File: src/rtl/cell_plot_engine.sv
// Rasterising engine between the drawing controller and vga_adapter.
// Converts cell-fill and screen-clear requests into one pixel write per clock.
module cell_plot_engine #(
  parameter int         SCREEN_WIDTH  = 160,
  parameter int         SCREEN_HEIGHT = 120,
  parameter int         CELL_WIDTH    = 5,
  parameter logic [2:0] CLEAR_COLOUR  = 3'b111
) (
  input  logic                            iClk,
  input  logic                            iReset,
  input  logic                            iValid,
  output logic                            oReady,
  input  logic [7:0]                      iX_cell,
  input  logic [7:0]                      iY_cell,
  input  logic [2:0]                      iColour,
  input  logic                            iClearReq,
  output logic [$clog2(SCREEN_WIDTH):0]   oX_pixel,
  output logic [$clog2(SCREEN_HEIGHT):0]  oY_pixel,
  output logic [2:0]                      oColour,
  output logic                            oPlot,
  output logic                            oDone,
  output logic                            oBusy
);

  localparam int XW = $clog2(SCREEN_WIDTH) + 1;
  localparam int YW = $clog2(SCREEN_HEIGHT) + 1;
  localparam int PW = (CELL_WIDTH > 1) ? $clog2(CELL_WIDTH) : 1;

  localparam logic [PW-1:0] P_LAST  = PW'(CELL_WIDTH - 1);
  localparam logic [XW-1:0] X_LAST  = XW'(SCREEN_WIDTH - 1);
  localparam logic [YW-1:0] Y_LAST  = YW'(SCREEN_HEIGHT - 1);
  localparam logic [7:0]    CELLS_X = 8'(SCREEN_WIDTH / CELL_WIDTH);
  localparam logic [7:0]    CELLS_Y = 8'(SCREEN_HEIGHT / CELL_WIDTH);

  typedef enum logic [1:0] {
    IDLE,
    FILL,
    CLEAR,
    DONE
  } state_t;

  state_t          state;
  logic [XW-1:0]   base_x;
  logic [YW-1:0]   base_y;
  logic [XW-1:0]   mul_x;
  logic [YW-1:0]   mul_y;
  logic [PW-1:0]   px;
  logic [PW-1:0]   py;
  logic            clear_pend;
  logic            in_range;

  // Cell-to-pixel base address and range test for the request on the inputs
  always_comb begin
    mul_x    = XW'(iX_cell) * XW'(CELL_WIDTH);
    mul_y    = YW'(iY_cell) * YW'(CELL_WIDTH);
    in_range = (iX_cell < CELLS_X) && (iY_cell < CELLS_Y);
  end

  // Request arbitration, sweep counters and registered pixel outputs
  always_ff @(posedge iClk or posedge iReset) begin
    if (iReset) begin
      state      <= IDLE;
      base_x     <= '0;
      base_y     <= '0;
      px         <= '0;
      py         <= '0;
      clear_pend <= 1'b0;
      oReady     <= 1'b0;
      oX_pixel   <= '0;
      oY_pixel   <= '0;
      oColour    <= '0;
      oPlot      <= 1'b0;
      oDone      <= 1'b0;
      oBusy      <= 1'b0;
    end else begin
      clear_pend <= clear_pend | iClearReq;
      case (state)
        IDLE: begin
          oDone <= 1'b0;
          oPlot <= 1'b0;
          // oReady is low only on the first cycle after reset; nothing is
          // accepted until it has been presented high for a full cycle.
          if (!oReady) begin
            oReady <= 1'b1;
          end else if (clear_pend || iClearReq) begin
            state      <= CLEAR;
            clear_pend <= 1'b0;
            oReady     <= 1'b0;
            oBusy      <= 1'b1;
            oX_pixel   <= '0;
            oY_pixel   <= '0;
            oColour    <= CLEAR_COLOUR;
            oPlot      <= 1'b1;
          end else if (iValid) begin
            oReady  <= 1'b0;
            oBusy   <= 1'b1;
            base_x  <= mul_x;
            base_y  <= mul_y;
            px      <= '0;
            py      <= '0;
            oColour <= iColour;
            if (in_range) begin
              state    <= FILL;
              oX_pixel <= mul_x;
              oY_pixel <= mul_y;
              oPlot    <= 1'b1;
            end else begin
              state <= DONE;
              oDone <= 1'b1;
            end
          end
        end

        FILL: begin
          if (px == P_LAST) begin
            px <= '0;
            if (py == P_LAST) begin
              state <= DONE;
              oPlot <= 1'b0;
              oDone <= 1'b1;
            end else begin
              py       <= py + 1'b1;
              oX_pixel <= base_x;
              oY_pixel <= base_y + YW'(py + 1'b1);
            end
          end else begin
            px       <= px + 1'b1;
            oX_pixel <= base_x + XW'(px + 1'b1);
          end
        end

        // The output coordinate registers double as the clear sweep counters
        CLEAR: begin
          if (oX_pixel == X_LAST) begin
            oX_pixel <= '0;
            if (oY_pixel == Y_LAST) begin
              state <= DONE;
              oPlot <= 1'b0;
              oDone <= 1'b1;
            end else begin
              oY_pixel <= oY_pixel + 1'b1;
            end
          end else begin
            oX_pixel <= oX_pixel + 1'b1;
          end
        end

        DONE: begin
          state  <= IDLE;
          oDone  <= 1'b0;
          oPlot  <= 1'b0;
          oBusy  <= 1'b0;
          oReady <= 1'b1;
        end

        default: begin
          state  <= IDLE;
          oPlot  <= 1'b0;
          oDone  <= 1'b0;
          oBusy  <= 1'b0;
          oReady <= 1'b0;
        end
      endcase
    end
  end

endmodule
File: config.mk
export PLATFORM = ihp-sg13g2
export DESIGN_NAME = cell_plot_engine
export DESIGN_NICKNAME = d
export VERILOG_FILES = /design/src/rtl/cell_plot_engine.sv
export SDC_FILE = /design/constraint.sdc
export NUM_CORES = 1
export LEC_CHECK = 0
export ABC_AREA = 1
export BUFFER_PORTS_ARGS = -buffer_cell sg13g2_buf_4
export CAP_MARGIN = 20
export CORE_UTILIZATION = 60
export CTS_BUF_LIST = sg13g2_buf_2 sg13g2_buf_4 sg13g2_buf_8
export DETAILED_ROUTE_END_ITERATION = 12
export HOLD_SLACK_MARGIN = 0.02
export PLACE_DENSITY = 0.94
export SETUP_SLACK_MARGIN = 0.15
export SLEW_MARGIN = 20
export SYNTH_ARGS = -nofsm -noshare
export SYNTH_HDL_FRONTEND = slang
export SYNTH_SLANG_ARGS = --single-unit
File: constraint.sdc
create_clock -name iClk -period 1.5 [get_ports iClk]
set_input_delay 0.225 -clock iClk [delete_from_list [all_inputs] [get_ports iClk]]
set_output_delay 0.225 -clock iClk [all_outputs]
set_load 0.03 [all_outputs]
# Yosys cells after proc, flatten, opt, wreduce, memory -nomap -nowiden
# Index checks and enable logic that the tools add are counted.
# op_classes
addsub,8
mux,65
bitwise,2
magnitude_cmp,2
n_reduce_logical,16
eq_ne,19
mul,2
# op_table
operator,count
2-to-1 mux 8 bit,8
2-to-1 mux 9 bit,7
case mux 9 bit (3 select lines),1
2-to-1 mux 1 bit,25
2-to-1 mux 3 bit,8
case mux 8 bit (3 select lines),1
!= test 2 bit (second input constant),9
2-to-1 mux 2 bit,8
case mux 3 bit (2 select lines),2
AND reduction 4 bit,3
AND reduction 6 bit,2
adder 9 x 1 -> 9 bit (second input constant),1
adder 9 x 4 -> 9 bit,1
== test 9 x 8 -> 1 bit (second input constant),1
multiplier 8 x 3 -> 9 bit (second input constant),1
!= test 3 bit (second input constant),3
adder 3 x 1 -> 4 bit (second input constant),2
adder 8 x 1 -> 8 bit (second input constant),1
adder 8 x 4 -> 8 bit,1
== test 8 x 7 -> 1 bit (second input constant),1
less-than comparator 8 x 5 -> 1 bit (second input constant),1
less-than comparator 8 x 6 -> 1 bit (second input constant),1
multiplier 8 x 3 -> 8 bit (second input constant),1
case mux 1 bit (4 select lines),2
other kinds (16),23
# totals
regBits,50
output_inout_bits,24

# Depth between registers and ports, before layout
# Gate-level depths: netlist (run 1).
# logic_depth
word_depth,7
depth_mapped,13

# Worst setup path after synthesis (run 1)
# OpenSTA, ideal clock, no wires.
# synth_timing
path_type,reg-to-reg
from,register oX_pixel[1]
to,register oY_pixel[4]
t_arrival_ns,1.115
setup_ns,0.127
stages_incl_launch_ff,11
slack_ns,0.257
cell_sequence,dfrbpq_1 nand2_2 nor2_2 nand2_2 nor2_2 a21oi_1 nor3_2 nand2_2 buf_4 a21oi_1 a22oi_1
# synth_via
elab_chain_len,3
# synth_lines
item,line_no,rtl
from (decl),17,"output logic [$clog2(SCREEN_WIDTH):0] oX_pixel,"
from (signal assigned),104,oX_pixel <= mul_x;
from (signal assigned),123,oX_pixel <= base_x;
from (signal assigned),128,oX_pixel <= base_x + XW'(px + 1'b1);
== test 9 x 8 -> 1 bit,134,if (oX_pixel == X_LAST) begin
!= test 2 bit (no source line),--,
AND reduction 8 bit (no source line),--,
to (signal assigned),105,oY_pixel <= mul_y;
to (signal assigned),124,oY_pixel <= base_y + YW'(py + 1'b1);
to (signal assigned),141,oY_pixel <= oY_pixel + 1'b1;
to (decl),18,"output logic [$clog2(SCREEN_HEIGHT):0] oY_pixel,"
# Every way passes these cells.
# A chain may end at the register's enable or synchronous reset.

# Worst setup path after layout (run 1)
# layout_timing
from,register py[1]
to,register oY_pixel[7]
# layout_via
elab_chain_len,5
# layout_lines
item,line_no,rtl
from (decl),48,logic [PW-1:0] py;
from (signal assigned),122,py <= py + 1'b1;
adder 3 x 1 -> 4 bit,124,
adder 8 x 4 -> 8 bit,124,
2-to-1 mux 8 bit,117,if (py == P_LAST) begin
2-to-1 mux 8 bit,115,if (px == P_LAST) begin
case mux 8 bit (3 select lines),77,case (state)
# Parallel ways exist; a longest one is shown, timed or not. The select of a mux whose other input is x is not followed.

==> results of run 1 <==
timing repair:
action,in CTS,in global routing
setup buffers,2,29
pin swaps,0,15
gates resized for setup,6,44
gates cloned,0,0
hold buffers,0,0
endpoints found under the setup margin,14,28
cells in the mapped netlist (all sizes together) (3+ instances only):
master	n
nand2	76
nor4	5
and2	4
a21o	3
nand3b	3
xnor2	18
inv	71
dfrbpq	50
a22oi	9
nand3	21
a21oi	51
nor2b	7
o21ai	33
nor2	60
nor3	7
xor2	11
buf	10
mux2	6
nand2b	8
cells in the final DEF, fill, tap and decap left out, types with 12 or more instances in the layout:
cell type,synthesis,routed
a21oi_1,49,47
buf_1,4,52
buf_4,4,57
dfrbpq_1,50,36
dfrbpq_2,0,14
inv_1,64,63
inv_2,6,12
nand2_1,66,61
nand2_2,10,15
nand3_1,21,21
nor2_1,49,40
nor2_2,11,20
o21ai_1,33,33
xnor2_1,18,18
worst min-delay path by stage:
stage,startpoint,end,slack [ns]
finish,iColour[2],oColour[2],0.16
CTS,iColour[2],oColour[2],0.15
floorplan,base_x[5],base_x[5],0.28
detailed placement,oColour[2],oColour[2],0.29
global route,iY_cell[1],base_y[1],0.15
global placement,oColour[2],oColour[2],0.29
metrics by stage:
step	cells	utilization	power (uW)
floorplan	456	-	5038
global placement	523	0.6990	5822
detailed placement	523	0.6990	5990
CTS	540	0.7189	6577
global route	569	0.7554	7458
finish	569	0.7554	7059
power groups by stage:
stage | combinational [uW] | clock [uW] | sequential [uW]
final | 3400 | 554 | 3110
after global routing | 3690 | 613 | 3150
after CTS | 2970 | 551 | 3060
after detailed placement | 2910 | 0 | 3080
after global placement | 2770 | 0 | 3050
after floorplan | 1810 | 0 | 3230
metal layers:
layer   vias to the layer above  GRT usage  routed length [um]
Metal5                        -          0                  17
Metal4                        2   0.002069                1561
Metal3                      295     0.1438                5383
Metal2                     1633     0.2695                7149
Metal1                     1738          -                   -
registers in the layout, indices dropped and copies added, names as in the netlist, 2 cells and up:
name,count
oColour,3
state,2
px,3
base_x,9
oX_pixel,9
oY_pixel,8
py,3
base_y,8
worst min-delay path: stages:
cell     delay, ns
buf_4         0.06
inv_1         0.03
a22oi_1       0.05
layout make-up:
type	instances	area (um2)	share of cell area
clock buffers	9	130.6	0.01763
clock inverters	6	32.66	0.004406
inverters	71	419.1	0.05655
multi-input cells	325	3179	0.4289
flip-flops and latches	50	2475	0.3339
repair buffers	108	1176	0.1586
kinds of logic (layout without fill, tap and decap cells):
| logic type | count (synthesis) | after routing | share of synthesized area |
|---|---|---|---|
| and+or+nand+nor | 193 | 193 | 0.2713 |
| AOI/OAI and AO/OA | 97 | 97 | 0.1525 |
| buffers and inverters | 81 | 194 | 0.08394 |
| DFF | 50 | 50 | 0.4047 |
| xor gates and xnor gates | 29 | 29 | 0.06955 |
| muxes | 6 | 6 | 0.01799 |
==> flow_summary.yaml, run 1 <==
run_status:
  status: "finished clean"
power_and_ir_drop:
  p_per_area_mw_per_mm2: 952.4
  switchingPower_uw: 2720
  p_comb_frac: 0.482
  internal_power_uw: 4340
  swShare: 0.3852
  p_clk_frac: 0.078
  ir_drop_uv: 12450
  leakage_uw: 0.2117
  p_seq_frac: 0.440
floorplanning:
  rows: 26
  die_width_um: 135.4
  start_util: 0.6169
  num_io_pins: 47
  coreArea_mm2: 0.009812
  tapcell.inserted: 0
  die_h_um: 135.4
  die-area_mm2: 0.01834
logic_synthesis:
  avgSynthCellArea_um2: 13.27
  synth_area_leaders: "dfrbpq_1, nand2_1, a21oi_1, nor2_1, inv_1"
  synth_fp_nets: 479
  synth-seq-cells: 50
  ys_seq_area_frac: 0.4047
  synth.cell_area_mm2: 0.006053
  synth_flop_cell: "dfrbpq_1"
  yosysTopAreaCell: "dfrbpq_1"
  yosysWarnings: 1
  synth_top_area_share: 0.4047
  synth_cells: 456
  ys_types: 31
place:
  pre_cts_ws_ns: 0.05549
  routabilityCongestion: 0.5216
  place_area_mm2: 0.006858
  io_buffers: 46
  dp_hpwl_um: 10150
job:
  cap_violations: 0
route:
  wl_per_cell_um: 24.80
  drt_wl_total_um: 14110
  vias: 3668
  drt-initial-drc-count: 464
  drc_errors: 0
  firstDrtPassIters: 5
  via_per_inst: 6.446
  antenna_left: 0
sta:
  worst_pin_slew_ns: 0.2578
  fmax_mhz: 738.6
  clock_skew_ns: 0.007894
  fin_setup_tns_ns: 0
  finalCriticalPeriod_ns: 1.354
  report.final.slew_viol_count: 0
  setup_ws_ns: 0.1461
  hold_viol_final: 0
  rsz0062_at_grt: "true"
  whs_ns: 0.1574
  relSlewSlack: 0.8972
  setup_violations: 0
  finalCritPeriodShare: 0.9026
  drv_fanout: 0
setup_path:
  cp_data_arrival_time_ns: 1.47
  cp_cell_sequence: "inv_1 -> nand2_1 -> a21oi_2 -> nand2_1 -> nand3_1 -> nor2_2 -> nand3_1 -> a21oi_1 -> o21ai_1 -> nand2_1 -> nor2_2 -> nor2_2"
  cp-start-kind: "flip-flop"
  crit_family: "simple AND/OR/NAND/NOR gates"
  cp.depth: 12
  required_ns: 1.62
  timing.rr.start: "py[1]"
  path_max_fanout: 4
  critical_path.startpoint: "py[1]"
  reg2reg_depth: 12
  cpMaxStageDelayCell: "dfrbpq_2"
  ff2ff_setup_slack_ns: 0.15
  cp-endpoint: "oY_pixel[7]"
  r2r_end: "oY_pixel[7]"
  critical_path.endpoint_type: "flip-flop"
  max_stage_delay_ns: 0.20
  criticalPathCategory: "flip-flop to flip-flop"
  worst-path-buf-inv: 1
cells_and_area:
  antenna_cells: 0
  fill_cells: 388
  drive_gt1_frac: 0.2443
  stdcell_area_mm2: 0.007412
  nets: 588
  syn_to_final_growth_pct: 22.45
cts:
  clockBufferDepth: 2
  root_buffer: "buf_4"
  clk_pin_slew_ns: 0.06
  cts_tree: "done"
  clk_latency_ns: 0.24
  htree_levels: 3
  cts_buffers: 9
  cts_sinks: 50
grt:
  grt_overflow_total: 0
  track_usage: 0.1000
  grt_pass1_wl_um: 20670
  grt_pass1_vias: 3293
  antenna_found_initial: 0
  grt_max_degree: 9
hold_path:
  hold_path_depth: 3
  hp-class: "input port to flip-flop"
Note: power is estimated with default switching activity, not from simulation.
==> run 2, diff against run 1 <==
--- a/config.mk
+++ b/config.mk
@@ -8,11 +8,11 @@
 export ABC_AREA = 1
 export BUFFER_PORTS_ARGS = -buffer_cell sg13g2_buf_4
 export CAP_MARGIN = 20
-export CORE_UTILIZATION = 60
-export CTS_BUF_LIST = sg13g2_buf_2 sg13g2_buf_4 sg13g2_buf_8
+export CORE_UTILIZATION = 59
+export CTS_BUF_LIST = sg13g2_buf_16
 export DETAILED_ROUTE_END_ITERATION = 12
 export HOLD_SLACK_MARGIN = 0.02
-export PLACE_DENSITY = 0.94
+export PLACE_DENSITY = 0.92
 export SETUP_SLACK_MARGIN = 0.15
 export SLEW_MARGIN = 20
 export SYNTH_ARGS = -nofsm -noshare
==> run 2 against run 1 <==
Final cell count decreased by 1.2%. Sequential share of layout area down 1.0 points. Count of clock-buffer cells in the layout is the same. Critical endpoint is now oY_pixel[3]. Highest routed layer unchanged. Register-to-register slack worse by 0.03 ns. Worst hold slack gained 0.078 ns. Sequential cell count unchanged. Maximum frequency decreased by 2.4%. Clock power is 140% higher. Combinational power down 2%.
==> flow_summary.yaml, run 2 (synthesis gave the netlist of run 1 again) <==
run_status:
  status: "finished clean"
sta:
  hold_viol_final: 0
  finalCritPeriodShare: 0.9244
  finalCriticalPeriod_ns: 1.387
  worst_pin_slew_ns: 0.2734
  whs_ns: 0.2352
  drv_fanout: 0
  relSlewSlack: 0.8909
  setup_violations: 0
  rsz0062_at_grt: "true"
  clock_skew_ns: 0.004352
  fmax_mhz: 721.2
  fin_setup_tns_ns: 0
  report.final.slew_viol_count: 0
cts:
  clk_pin_slew_ns: 0.03
  clockBufferDepth: 2
  clk_latency_ns: 0.16
  cts_tree: "done"
  cts_sinks: 50
  root_buffer: "buf_16"
  cts_buffers: 9
  cts_hold_buf: 0
  htree_levels: 3
place:
  io_buffers: 46
  dp_hpwl_um: 9576
  routabilityCongestion: 0.5151
  place_area_mm2: 0.006858
cells_and_area:
  reg.largest.list: "base_x: 9 flops, oX_pixel: 9 flops"
  seqCellArea_mm2: 0.002464
  nets: 581
  final_cell_mix: "inv_1, nand2_1, a21oi_1, buf_4, buf_1"
  fill_cells: 375
  multi_input_area_mm2: 0.003144
  drive_gt1_frac: 0.2206
  layout_commonest_cell: "inv_1"
  antenna_cells: 0
  stdcell_area_mm2: 0.007613
  syn_to_final_growth_pct: 25.78
job:
  cap_violations: 0
floorplanning:
  die_h_um: 136.3
  start_util: 0.6110
  tapcell.inserted: 0
  rows: 26
  num_io_pins: 47
  die-area_mm2: 0.01857
  die_width_um: 136.3
  coreArea_mm2: 0.009907
setup_path:
  cp_common_cell: "nor2_2"
  path_max_fanout: 7
  cp-start-kind: "flip-flop"
  cp_cell_sequence: "nor2_1 -> inv_2 -> nor2_2 -> nor2_2 -> nor2_2 -> inv_1 -> nor3_2 -> nand2_2 -> buf_8 -> nor3_2 -> a22oi_1"
  cp_data_arrival_time_ns: 1.42
  cpMaxStageDelayCell: "dfrbpq_2"
  required_ns: 1.54
  max_stage_delay_ns: 0.21
  criticalPathCategory: "flip-flop to flip-flop"
  critical_path.endpoint_type: "flip-flop"
hold_path:
  hp-class: "input port to flip-flop"
route:
  drt_wl_total_um: 14220
  vias: 3660
  firstDrtPassIters: 5
  drc_errors: 0
  wl_per_cell_um: 25.30
  antenna_left: 0
  via_per_inst: 6.512
  drt-initial-drc-count: 368
grt:
  grt_max_degree: 9
  grt_pass1_wl_um: 19350
  track_usage: 0.09290
  antenna_found_initial: 0
  busiest_layer: "Metal2"
  metal3_usage: 0.1360
  grt_overflow_total: 0
  use_metal4: 0
  grt_pass1_vias: 3232
  use_metal2: 0.2490
power_and_ir_drop:
  switchingPower_uw: 2811
  swShare: 0.3626
  p_clk_frac: 0.170
  internal_power_uw: 4941
  ir_drop_uv: 12100
  p_comb_frac: 0.429
  p_per_area_mw_per_mm2: 1018
  p_seq_frac: 0.401
  leakage_uw: 0.2135
## run 2: cell types whose count changed in the layout (fill, tap and decap cells not counted), moves of 2 or more
cell | previous run | this run
buf_4 | 57 | 47
buf_16 | 0 | 9
buf_1 | 52 | 45
dfrbpq_1 | 36 | 42
dfrbpq_2 | 14 | 8
nand2_1 | 61 | 64
nand2_2 | 15 | 12
buf_8 | 2 | 4
inv_1 | 63 | 65
inv_2 | 12 | 10
nor2_1 | 40 | 42
nor2_2 | 20 | 18
## run 2: area by class of cell
class,count,share of cell area
Clock inverter,6,0.004290
Timing Repair Buffer,101,0.1509
Sequential cell,50,0.3236
Inverter,71,0.05458
Multi-Input combinational cell,325,0.4130
Clock buffer,9,0.05362
## run 2: final timing paths
check | endpoint | slack (ns) | startpoint | cells past startpoint
max | oY_pixel[3] | 0.11 | px[0] | 11
min | oColour[2] | 0.24 | iColour[2] | 3
max reg2reg | oY_pixel[3] | 0.11 | px[0] | 11
min reg2reg | oDone | 0.30 | oDone | 2
max in group asynchronous | oX_pixel[7] | 0.64 | iReset | 4
min in group asynchronous | oDone | 0.44 | iReset | 2
## run 2: what timing repair did
item / in CTS / in global routing
resized for setup: 2 / 28
endpoints found under the setup margin: 5 / 16
setup buffers: 1 / 29
pin swaps: 0 / 18
## run 2: worst max-delay path: cells and delay by family, from the launching register on
| family | cells | cell delay [ns] |
|---|---|---|
| AO/OA/AOI/OAI | 1 | 0.07 |
| buffers and inverters | 3 | 0.26 |
| flip-flops | 1 | 0.21 |
| AND/OR/NAND/NOR | 7 | 0.71 |
## run 2: through the flow
step	power (uW)	util	cells	setup slack [ns]
after floorplan	5038	-	456	0.1926
after CTS	7279	0.7383	533	0.1429
final	7753	0.7685	562	0.1134
after global placement	5824	0.6923	517	0.1241
after detailed placement	5948	0.6923	517	0.06104
after global routing	8135	0.7685	562	0.02386
## run 2: layer usage
layer / vias up / part of all wire / routed length (um)
Metal4: 2 / 0.10 / 1452
Metal1: 1723 / - / -
Metal5: - / 0.00070 / 10
Metal2: 1675 / 0.51 / 7238
Metal3: 260 / 0.39 / 5519
## run 2: power groups by stage
stage	Clock, uW	Combinational (uW)	Sequential (uW)
2_1_floorplan	0	1810	3230
3_3_place_gp	0	2780	3040
3_5_place_dp	0	2880	3070
4_1_cts	1310	2910	3060
5_1_grt	1370	3600	3170
6_report	1310	3330	3110
==> run 3, diff against run 2 <==
--- a/config.mk
+++ b/config.mk
@@ -10,9 +10,11 @@
 export CAP_MARGIN = 20
 export CORE_UTILIZATION = 59
 export CTS_BUF_LIST = sg13g2_buf_16
+export CTS_CLUSTER_SIZE = 7
 export DETAILED_ROUTE_END_ITERATION = 12
+export GPL_TIMING_DRIVEN = 1
 export HOLD_SLACK_MARGIN = 0.02
-export PLACE_DENSITY = 0.92
+export PLACE_DENSITY = 0.93
 export SETUP_SLACK_MARGIN = 0.15
 export SLEW_MARGIN = 20
 export SYNTH_ARGS = -nofsm -noshare
==> run 3 against run 2 <==
Count of clock-buffer cells in the layout stayed put. Design area is 0.12% higher. Worst setup slack worse by 0.040 ns. Combinational power hardly changed. Clock power hardly changed. Sequential share of layout area is 0.080 points higher. Non-clock buffer count is 5 higher. Critical path type unchanged. Largest cell class unchanged. Largest power group unchanged.
==> flow_summary.yaml, run 3 (synthesis gave the netlist of run 1 again) <==
run_status:
  status: "finished clean"
setup_path:
  cp.depth: 13
  cp_data_arrival_time_ns: 1.46
  worst-path-buf-inv: 5
  path_max_fanout: 5
  cpMaxStageDelayCell: "dfrbpq_1"
  max_stage_delay_ns: 0.22
  reg2reg_depth: 13
  critical_path.endpoint_type: "flip-flop"
  crit_family: "simple AND/OR/NAND/NOR gates"
  cp-start-kind: "flip-flop"
  required_ns: 1.53
  cp_cell_sequence: "inv_2 -> nand2_2 -> inv_2 -> nand3_1 -> inv_1 -> nor2_1 -> inv_1 -> nor3_2 -> nand2_2 -> inv_4 -> a21oi_1 -> nor2_1 -> a21oi_1"
  criticalPathCategory: "flip-flop to flip-flop"
route:
  firstDrtPassIters: 5
  vias: 3754
  via_per_inst: 6.621
  wl_per_cell_um: 26.31
  wl_metal3_um: 5610
  wl_metal4_um: 1733
  drt_wl_total_um: 14920
  drc_errors: 0
  top_layer: "Metal5"
  drt-metal2-wl_um: 7502
  antenna_left: 0
  drt-initial-drc-count: 415
sta:
  fmax_mhz: 700.8
  rsz0062_at_grt: "true"
  finalCriticalPeriod_ns: 1.427
  hold_viol_final: 0
  report.final.slew_viol_count: 0
  clock_skew_ns: 0.006536
  worst_pin_slew_ns: 0.2525
  drv_fanout: 0
  setup_violations: 0
  finalCritPeriodShare: 0.9514
  relSlewSlack: 0.8993
place:
  io_buffers: 46
  routabilityCongestion: 0.5191
  dp_hpwl_um: 9481
  place_area_mm2: 0.006828
floorplanning:
  die_h_um: 136.3
  die_width_um: 136.3
  coreArea_mm2: 0.009907
  num_io_pins: 47
  die-area_mm2: 0.01857
  tapcell.inserted: 0
  rows: 26
  start_util: 0.6110
cts:
  cts_buffers: 9
  root_buffer: "buf_16"
  clk_latency_ns: 0.17
  cts_sinks: 50
  htree_levels: 3
  cts_hold_buf: 0
  cts_tree: "done"
  clk_pin_slew_ns: 0.02
  clockBufferDepth: 2
grt:
  grt_pass1_wl_um: 19620
  grt_overflow_total: 0
  antenna_found_initial: 0
  grt_pass1_vias: 3202
  track_usage: 0.09418
  grt_max_degree: 9
cells_and_area:
  nets: 586
  drive_gt1_frac: 0.2346
  stdcell_area_mm2: 0.007622
  layout_commonest_cell: "inv_1"
  antenna_cells: 0
  final_cell_mix: "inv_1, nand2_1, buf_1, a21oi_1, buf_4"
  reg.largest.list: "base_x: 9 flops, oX_pixel: 9 flops"
  syn_to_final_growth_pct: 25.93
  finish.utilization: 0.7694
  fill_cells: 349
power_and_ir_drop:
  internal_power_uw: 4940
  leakage_uw: 0.2163
  power_uw: 7778
  p_comb_frac: 0.430
  switchingPower_uw: 2838
  p_seq_frac: 0.402
  swShare: 0.3648
  p_per_area_mw_per_mm2: 1020
  ir_drop_uv: 12640
  p_clk_frac: 0.168
job:
  cap_violations: 0
hold_path:
  hold_path_depth: 3
  hp-class: "input port to flip-flop"
run 3: cell count changes in the layout (fill, tap and decap cells not counted), sizes merged:
| cell | delta |
|---|---|
| buf | +5 |
run 3: per-stage QoR:
step	hold WS (ns)	cells	setup slack (ns)	TNS [ns]
after floorplan	0.2814	456	0.1926	0
after global placement	0.2873	520	0.1598	0
after detailed placement	0.2948	520	0.1050	0
after CTS	0.2393	536	0.1466	0
after global routing	0.2218	567	-0.03161	-0.03303
final	0.2453	567	0.07297	0
run 3: layout make-up:
type                       instances  area, um2  share of cell area
clock buffer                       9      408.2             0.05356
multi-input combinational        325       3168              0.4156
timing repair buffer             106       1129              0.1481
inverter                          71      411.9             0.05403
clock inverter                     6      32.66            0.004285
sequential                        50       2473              0.3244
run 3: timing repair:
action / 4_1_cts / 5_1_grt
endpoints found under the setup margin: 7 / 25
endpoints found under the hold margin: 0 / 0
resized for setup: 2 / 38
pin swaps: 1 / 20
setup buffers: 1 / 31
gates cloned: 0 / 0
run 3: final timing paths:
path	start	to	slack, ns
min in group asynchronous	iReset	oColour[0]	0.28
max in group asynchronous	iReset	oY_pixel[6]	0.64
max	state[1]	oY_pixel[6]	0.07
min	iColour[2]	oColour[2]	0.25
max reg2reg	state[1]	oY_pixel[6]	0.07
min reg2reg	oPlot	oPlot	0.31
run 3: per-layer routing:
metal / vias up / track usage
Metal5: - / 0
Metal4: 11 / 0
Metal2: 1715 / 0.2569
Metal3: 295 / 0.1345
Metal1: 1733 / -
run 3: power by group through the flow:
stage                     Combinational (uW)  Clock, uW  Sequential [uW]
after global placement                  2740          0             3050
after global routing                    3610       1360             3180
final                                   3350       1300             3130
after floorplan                         1810          0             3230
after detailed placement                2840          0             3070
after CTS                               2900       1300             3070
run 3: tightest hold or removal path, cell delays in order:
cell,delay (ns)
buf_4,0.06
inv_1,0.04
a22oi_1,0.06
